**config.mk**
```make
export PLATFORM = asap7
export DESIGN_NAME = pc_sequencer_flat
export DESIGN_NICKNAME = d
export VERILOG_FILES = /design/src/rtl/pc_sequencer_if.sv /design/src/rtl/pc_sequencer.sv /design/src/flat_wrapper.sv
export SDC_FILE = /design/constraint.sdc
export NUM_CORES = 1
export LEC_CHECK = 0
export BUFFER_PORTS_ARGS = -buffer_cell BUFx2_ASAP7_75t_R
export CAP_MARGIN = 20
export CORE_UTILIZATION = 30
export CORNER = BC
export DETAILED_ROUTE_END_ITERATION = 8
export GPL_TIMING_DRIVEN = 0
export MAX_ROUTING_LAYER = M5
export PLACE_DENSITY = 0.53
export SETUP_SLACK_MARGIN = 15.0
export SKIP_LAST_GASP = 1
export SYNTH_ARGS = -nofsm -noshare
export SYNTH_HDL_FRONTEND = slang
export SYNTH_SLANG_ARGS = --single-unit
```
**constraint.sdc**
```tcl
# times in ps, capacitances in fF
create_clock -name clock -period 210 [get_ports clock]
set_input_delay 42 -clock clock [delete_from_list [all_inputs] [get_ports clock]]
set_output_delay 42 -clock clock [all_outputs]
set_load 0.5 [all_outputs]
```
**src/rtl/pc_sequencer_if.sv**
```systemverilog
// Bundle of next-PC controller signals between hazard/branch logic and the PC register.
interface pc_sequencer_if #(
  parameter int unsigned bPC = 7
);
  logic [bPC-1:0] pc_current;
  logic           stall;
  logic           br_taken;
  logic [bPC-1:0] br_target;
  logic           jump;
  logic [bPC-1:0] jump_target;
  logic           halt;
  logic           resume;
  logic [bPC-1:0] pc_next;
  logic           flush_if;
  logic           flush_id;
  logic           fetch_valid;
  logic [1:0]     state;
  logic           stall_err;

  // Pipeline side: presents PC, hazards and redirects; consumes next PC and flushes.
  modport master (
    output pc_current, stall, br_taken, br_target, jump, jump_target, halt, resume,
    input  pc_next, flush_if, flush_id, fetch_valid, state, stall_err
  );

  // Sequencer side.
  modport slave (
    input  pc_current, stall, br_taken, br_target, jump, jump_target, halt, resume,
    output pc_next, flush_if, flush_id, fetch_valid, state, stall_err
  );
endinterface

```
**src/rtl/pc_sequencer.sv**
```systemverilog
// Next-PC controller for the fetch stage: sequential increment, branch/jump
// redirect, stall hold, halt/resume, flush strobes and a stall watchdog.
module pc_sequencer #(
  parameter int unsigned bPC       = 7,
  parameter int unsigned RESET_VEC = 0,
  parameter int unsigned WDOG      = 15   // must be >= 1
) (
  input logic           clock,
  input logic           reset,
  pc_sequencer_if.slave bus
);

  localparam int unsigned CNT_W = (WDOG < 1) ? 1 : $clog2(WDOG + 1);
  localparam logic [bPC-1:0]   RST_PC   = bPC'(RESET_VEC);
  localparam logic [CNT_W-1:0] WDOG_CNT = CNT_W'(WDOG);

  typedef enum logic [1:0] {
    BOOT = 2'd0,
    RUN  = 2'd1,
    HALT = 2'd2
  } state_t;

  state_t           state_q;
  state_t           state_d;
  logic [CNT_W-1:0] stall_cnt_q;
  logic [CNT_W-1:0] stall_cnt_d;
  logic             stall_err_q;

  logic [bPC-1:0]   seq_pc_c;
  logic [bPC-1:0]   pc_next_c;
  logic             flush_if_c;
  logic             flush_id_c;
  logic             run_stall_c;

  // Sequential fetch address; the top address wraps to zero by truncation.
  assign seq_pc_c = bus.pc_current + bPC'(1);

  // State, watchdog counter and sticky error flag.
  always_ff @(posedge clock or posedge reset) begin
    if (reset) begin
      state_q     <= BOOT;
      stall_cnt_q <= '0;
      stall_err_q <= 1'b0;
    end else begin
      state_q     <= state_d;
      stall_cnt_q <= stall_cnt_d;
      if (stall_cnt_q == WDOG_CNT) begin
        stall_err_q <= 1'b1;
      end
    end
  end

  // Next state, next PC, flush strobes and watchdog counter update.
  always_comb begin
    state_d     = state_q;
    pc_next_c   = RST_PC;
    flush_if_c  = 1'b0;
    flush_id_c  = 1'b0;
    run_stall_c = 1'b0;

    case (state_q)
      // One cycle presenting the reset vector; pc_current is not yet meaningful.
      BOOT: begin
        pc_next_c = RST_PC;
        state_d   = RUN;
      end

      // Fixed priority: branch, jump, halt, stall, increment.
      RUN: begin
        if (bus.br_taken) begin
          pc_next_c  = bus.br_target;
          flush_if_c = 1'b1;
          flush_id_c = 1'b1;
        end else if (bus.jump) begin
          pc_next_c  = bus.jump_target;
          flush_if_c = 1'b1;
        end else if (bus.halt) begin
          pc_next_c  = bus.pc_current;
          flush_if_c = 1'b1;
          state_d    = HALT;
        end else if (bus.stall) begin
          pc_next_c   = bus.pc_current;
          run_stall_c = 1'b1;
        end else begin
          pc_next_c = seq_pc_c;
        end
      end

      // Frozen until an older branch redirects or an external resume arrives.
      HALT: begin
        if (bus.br_taken) begin
          pc_next_c  = bus.br_target;
          flush_if_c = 1'b1;
          flush_id_c = 1'b1;
          state_d    = RUN;
        end else if (bus.resume) begin
          pc_next_c = seq_pc_c;
          state_d   = RUN;
        end else begin
          pc_next_c = bus.pc_current;
        end
      end

      // Unused encoding recovers through BOOT.
      default: begin
        pc_next_c = RST_PC;
        state_d   = BOOT;
      end
    endcase

    // Count consecutive stalled RUN cycles, saturating at the watchdog limit.
    if (run_stall_c) begin
      stall_cnt_d = (stall_cnt_q == WDOG_CNT) ? stall_cnt_q : stall_cnt_q + CNT_W'(1);
    end else begin
      stall_cnt_d = '0;
    end
  end

  // Outputs: next PC and flushes are combinational; state and error come from registers.
  assign bus.pc_next     = pc_next_c;
  assign bus.flush_if    = flush_if_c;
  assign bus.flush_id    = flush_id_c;
  assign bus.fetch_valid = (state_q == RUN);
  assign bus.state       = state_q;
  assign bus.stall_err   = stall_err_q;

endmodule

```
**src/flat_wrapper.sv**
```systemverilog
// flat-port wrapper written by rule: the top's interface ports become plain ports
module pc_sequencer_flat 
#(
  parameter int unsigned bPC       = 7,
  parameter int unsigned RESET_VEC = 0,
  parameter int unsigned WDOG      = 15                  
)
  (clock, reset, bus_pc_current, bus_stall, bus_br_taken, bus_br_target, bus_jump, bus_jump_target, bus_halt, bus_resume, bus_pc_next, bus_flush_if, bus_flush_id, bus_fetch_valid, bus_state, bus_stall_err);
  pc_sequencer_if #(.bPC(bPC)) bus_i ();
  input logic clock;
  input logic reset;
  input wire logic [$bits(bus_i.pc_current)-1:0] bus_pc_current;
  input wire logic [$bits(bus_i.stall)-1:0] bus_stall;
  input wire logic [$bits(bus_i.br_taken)-1:0] bus_br_taken;
  input wire logic [$bits(bus_i.br_target)-1:0] bus_br_target;
  input wire logic [$bits(bus_i.jump)-1:0] bus_jump;
  input wire logic [$bits(bus_i.jump_target)-1:0] bus_jump_target;
  input wire logic [$bits(bus_i.halt)-1:0] bus_halt;
  input wire logic [$bits(bus_i.resume)-1:0] bus_resume;
  output wire logic [$bits(bus_i.pc_next)-1:0] bus_pc_next;
  output wire logic [$bits(bus_i.flush_if)-1:0] bus_flush_if;
  output wire logic [$bits(bus_i.flush_id)-1:0] bus_flush_id;
  output wire logic [$bits(bus_i.fetch_valid)-1:0] bus_fetch_valid;
  output wire logic [$bits(bus_i.state)-1:0] bus_state;
  output wire logic [$bits(bus_i.stall_err)-1:0] bus_stall_err;
  assign bus_i.pc_current = bus_pc_current;
  assign bus_i.stall = bus_stall;
  assign bus_i.br_taken = bus_br_taken;
  assign bus_i.br_target = bus_br_target;
  assign bus_i.jump = bus_jump;
  assign bus_i.jump_target = bus_jump_target;
  assign bus_i.halt = bus_halt;
  assign bus_i.resume = bus_resume;
  assign bus_pc_next = bus_i.pc_next;
  assign bus_flush_if = bus_i.flush_if;
  assign bus_flush_id = bus_i.flush_id;
  assign bus_fetch_valid = bus_i.fetch_valid;
  assign bus_state = bus_i.state;
  assign bus_stall_err = bus_i.stall_err;
  pc_sequencer #(.bPC(bPC), .RESET_VEC(RESET_VEC), .WDOG(WDOG)) u_core (.clock(clock), .reset(reset), .bus(bus_i));
endmodule
```
# After elaboration in Yosys (flattened, before gate mapping)
# Cells that the tools add are included.
dict set report word_totals {
  word_cells 42
  inputBits 28
  output_inout_bits 13
  reg_bits 7
}
dict set report op_classes {
  mux 26
  n_eq_ne 8
  addsub 2
  n_reduce_logical 3
}
# cell n
set ops {}
lappend ops {{7-bit 2-to-1 mux} 6}
lappend ops {{7-bit one-hot mux with 2 select lines} 1}
lappend ops {{1-bit 2-to-1 mux} 10}
lappend ops {{2-bit 2-to-1 mux} 5}
lappend ops {{4-bit 2-to-1 mux} 2}
lappend ops {{2-bit != test (second input constant)} 4}
lappend ops {{7-bit by 1-bit adder with 7-bit output (second input constant)} 1}
lappend ops {{2-bit one-hot mux with 3 select lines} 1}
lappend ops {{4-bit by 1-bit adder with 4-bit output (second input constant)} 1}
lappend ops {{4-bit equality test (second input constant)} 1}
lappend ops {{4-bit AND reduction} 1}
lappend ops {{3-bit != test (second input constant)} 1}
lappend ops {{2-bit by 1-bit equality test with 1-bit output (second input constant)} 1}
lappend ops {{2-bit equality test (second input constant)} 1}
lappend ops {{2-bit logical NOT} 1}
lappend ops {{1-bit one-hot mux with 2 select lines} 1}
lappend ops {{2-bit OR reduction} 1}

# Longest topological paths before layout
dict set report depth {
  ltp_word 6
  ltp_mapped 6
  depth_no_buf 5
}

# Worst setup path before layout
# No wires, ideal clock.
dict set report synth_timing {
  path_kind {input -> output}
  start {in bus_pc_current[0]}
  end {out bus_pc_next[6]}
  required_time_ps 168.0
  path_buffers 1
  setup_slack_ps 7.9
  t_arrival_ps 160.1
  cell_stages 6
  path_cell_list {BUFx6f AND4x2 AND4x2 XOR2x1 OA21x2 OR3x2}
}
dict set report synth_between {
  elab_chain_len 6
  word_cells_on_any_way 8
  classes_between {add/sub: 1; mux: 7}
}
# element line_no
set synth_rtl {}
lappend synth_rtl {{from (decl)} flat_wrapper.sv:12} ;# input wire logic [$bits(bus_i.pc_current)-1:0] bus_pc_current;
lappend synth_rtl {{7-bit by 1-bit adder with 7-bit output *} pc_sequencer.sv:36} ;# assign seq_pc_c = bus.pc_current + bPC'(1);
lappend synth_rtl {{7-bit 2-to-1 mux} pc_sequencer.sv:81} ;# end else if (bus.stall) begin
lappend synth_rtl {{7-bit 2-to-1 mux} pc_sequencer.sv:77} ;# end else if (bus.halt) begin
lappend synth_rtl {{7-bit 2-to-1 mux} pc_sequencer.sv:74} ;# end else if (bus.jump) begin
lappend synth_rtl {{7-bit 2-to-1 mux} pc_sequencer.sv:70} ;# if (bus.br_taken) begin
lappend synth_rtl {{7-bit one-hot mux with 2 select lines *} pc_sequencer.sv:61} ;# case (state_q)
lappend synth_rtl {{to (decl)} flat_wrapper.sv:20} ;# output wire logic [$bits(bus_i.pc_next)-1:0] bus_pc_next;
# Mark *: on every way between the ends. The rest lies on a longest branch, timed or not.

# Worst setup path in the final report
# Ends and elaborated chain as after synthesis.

==> flow_summary.toml <==
[status]
status = "complete, but fails checks"
violations = "negative setup slack"

[global_routing]
grt_pass1_vias = 1217
grtUsageTotal_pct = 7.62
overflow = 0
grt_max_degree = 11
grt_pass1_wl_um = 563

[die]
start_util_pct = 30.9
core_area_sq_um = 42.7
num_rows = 24
dieArea_sq_um = 74.5
ios = 41
die_h_um = 8.63
die_w_um = 8.63

[timing]
setup_ws_ps = -8.95
finalHoldViolCount = 0
worst_slew_pin_slew_ps = 44.1
fin_crit_sh_pct = 104
relSlewSlack_pct = 86.2
fin_tns_setup_ps = -42.8
min_period_ps = 219
fmax_ghz = 4.57
rsz0062_at_grt = "yes"
slew_viol_final = 0
setup_viol = 6
skew_ps = 1.28

[worst_setup_path]
worstReg2RegEnd = "u_core.stall_cnt_q[1]$_DFFE_PP0P_"
cp_max_fo = 6
crit_family = "simple AND/OR/NAND/NOR gates"
critPathRequiredTime_ps = 168
path_common_cell = "AND4x2"
end_kind = "output port"
crit_type = "in2out"
worstSetupStartpointType = "primary input"
worstPathArrival_ps = 177
cp.buffers_inverters = 2
rr_worst_depth = 7
slowest_stage = "AND4x2"
rr_startpoint = "u_core.bus.state[0]$_DFFE_PP0P_"
cpPeakStageDelay_ps = 35
regToRegSetupSlack_ps = 33
cp_cell_sequence = "BUFx12f -> AND4x2 -> AND4x2 -> XOR2x1 -> OA21x2 -> OR3x2 -> BUFx3"
cp.depth = 7

[placement]
gp_congestion = 0.534
placed_area_sq_um = 17.7
port_buffers = 37
place_ws_ps = -17.1
dp.cells = 201
dpl.hpwl_um = 275

[clock_network]
clk_latency_ps = 28
cts_tree = "built"
cts_max_level = 1
clock_path_buffers = 2
clkTransAtPathRegs_ps = 12
root_buffer = "BUFx2"
cts_made_buffers = 3
hold_buffers = 0
clock_sinks = 7

[synthesis]
synthFlopType = "DFFASRHQNx1"
yosysTopAreaCellShare_pct = 20.1
synth_cell_type_count = 31
synth.yosys.warnings = 1
yosys.area.top_type = "DFFASRHQNx1"
ys_seq_area_share_pct = 20.1
ys_ff_latch = 7
syn_avg_cell_area_sq_um = 0.120
syn-cell-area_sq_um = 13.2
ys_top_cells_by_area = "DFFASRHQNx1 20%, AND3x1 8.6%, OA21x2 6.2%"
ys_async_sr_fraction_pct = 100
synthCells = 110

[pwr]
peakVddDrop_mv = 1.65
power.share.clock_pct = 23.3
p_comb_share_pct = 59.2
p_per_area_mw_per_mm2 = 9340
netSwitchingPower_uw = 62.7
p_leak_uw = 0.0134
swShare_pct = 32.7
p_int_uw = 129
power.share.sequential_pct = 17.4

[hold_path]
hold_path_class = "in2async"

[final_layout]
fin_util_pct = 48.1
layout.nets = 200
syn2layout_area_growth_pct = 55.5
n_antenna_cell = 0
stdcell_area_sq_um = 20.5
layout-drive-gt1-share_pct = 58.5
instances_no_fill = 219

[detailed_routing]
drt-wirelength-per-cell_um = 1.61
num_vias = 1289
viasPerCell = 5.89
drtAntennaViolNets = 0
dr.first_iter.drc_count = 22
first_pass_iters = 3
drc = 0
drt_wl_total_um = 352

[job]
cap_violations = 0
==> layer usage <==
metal / vias to the layer above / wire [um] / track usage (%)
M1: 503 / - / -
M2: 675 / 132 / 12.1
M6: 0 / 0 / -
M4: 32 / 27 / 1.85
M3: 79 / 170 / 11.9
M7: - / 0 / -
M5: 0 / 21 / 2.62
==> through the flow <==
step / power (uW) / hold slack [ps]
2_1_floorplan: 90.8 / 35.9
3_3_place_gp: 122 / 36.9
3_5_place_dp: 122 / 36.9
4_1_cts: 186 / 22.3
5_1_grt: 198 / 22.2
6_report: 192 / 21.8
==> cell usage after synthesis (2+ instances only) <==
cell and number:
BUFx6f 2, AO221x1 4, OR3x1 2, DFFASRHQNx1 7, AOI21x1 3, AND2x2 6, AO32x1 3, OA211x2 4
XOR2x2 4, NOR2x1 2, NAND2x1 8, OA21x2 8, BUFx2 3, OR2x2 2, XNOR2x2 5, AO21x1 7
AND3x1 13, OAI21x1 2, INVx1 9, AND4x2 3, XOR2x1 3
==> kinds of logic after synthesis <==
family,count (synthesis),share of synthesized area (%)
AOI/OAI and AO/OA,33,28.0
buffers and inverters,16,7.96
and+or+nand+nor,41,28.7
DFF,7,20.1
other,1,0.331
xor gates and xnor gates,12,14.9
==> power by group through the flow <==
stage / clock, uW / sequential [uW] / combinational [uW]
2_1_floorplan: 0 / 34.2 / 56.6
3_3_place_gp: 0 / 34.3 / 87.4
3_5_place_dp: 0 / 34.4 / 87.7
4_1_cts: 44.8 / 33.5 / 107
5_1_grt: 47.0 / 33.5 / 118
6_report: 44.7 / 33.4 / 113
==> cells in the final DEF (no fill, tap or decap), types with 2 or more instances in the layout <==
master	instances
BUFx2	31
BUFx3	20
AND3x1	13
INVx1	8
NAND2x1	8
OA21x2	8
AO21x1	7
DFFASRHQNx1	7
TIEHIx1	7
BUFx12f	5
XNOR2x2	5
BUFx6f	4
OA211x2	4
AND2x2	4
AO221x1	4
XOR2x2	4
AOI21x1	3
AO32x1	3
AND4x2	3
XOR2x1	3
OR3x1	2
OR2x2	2
INVx2	2
AND2x4	2
NOR2x1	2
OAI21x1	2
==> layout make-up <==
type	count	area, sq um
multi-input cells	86	9.67
clock buffers	4	0.292
repair buffers	51	4.93
well taps	48	1.40
tie cells	7	0.306
inverters	10	0.467
plain buffers	6	0.802
fillers	244	22.2
flip-flops and latches	7	2.65
==> registers in the layout, indices dropped and copies added, names as in the netlist <==
name / flops
u_core.bus.stall_err: 1
u_core.stall_cnt_q: 4
u_core.bus.state: 2
==> worst max path at each step <==
stage / to / start / slack, ps
2_1_floorplan: bus_pc_next[6] / bus_pc_current[0] / 10
6_report: bus_pc_next[6] / bus_pc_current[0] / -9
5_1_grt: bus_pc_next[4] / u_core.bus.state[0]$_DFFE_PP0P_ / -13
3_3_place_gp: bus_pc_next[6] / bus_pc_current[1] / -17
4_1_cts: bus_pc_next[4] / u_core.bus.state[1]$_DFFE_PP0P_ / -15
3_5_place_dp: bus_pc_next[6] / bus_pc_current[1] / -17
==> repair_timing <==
item / in CTS / in global routing
gates resized for setup: 29 / 6
setup buffers: 10 / 4
pin swaps: 15 / 13
setup endpoints to repair: 9 / 10
No activity file was read; power rests on OpenSTA's default activity.
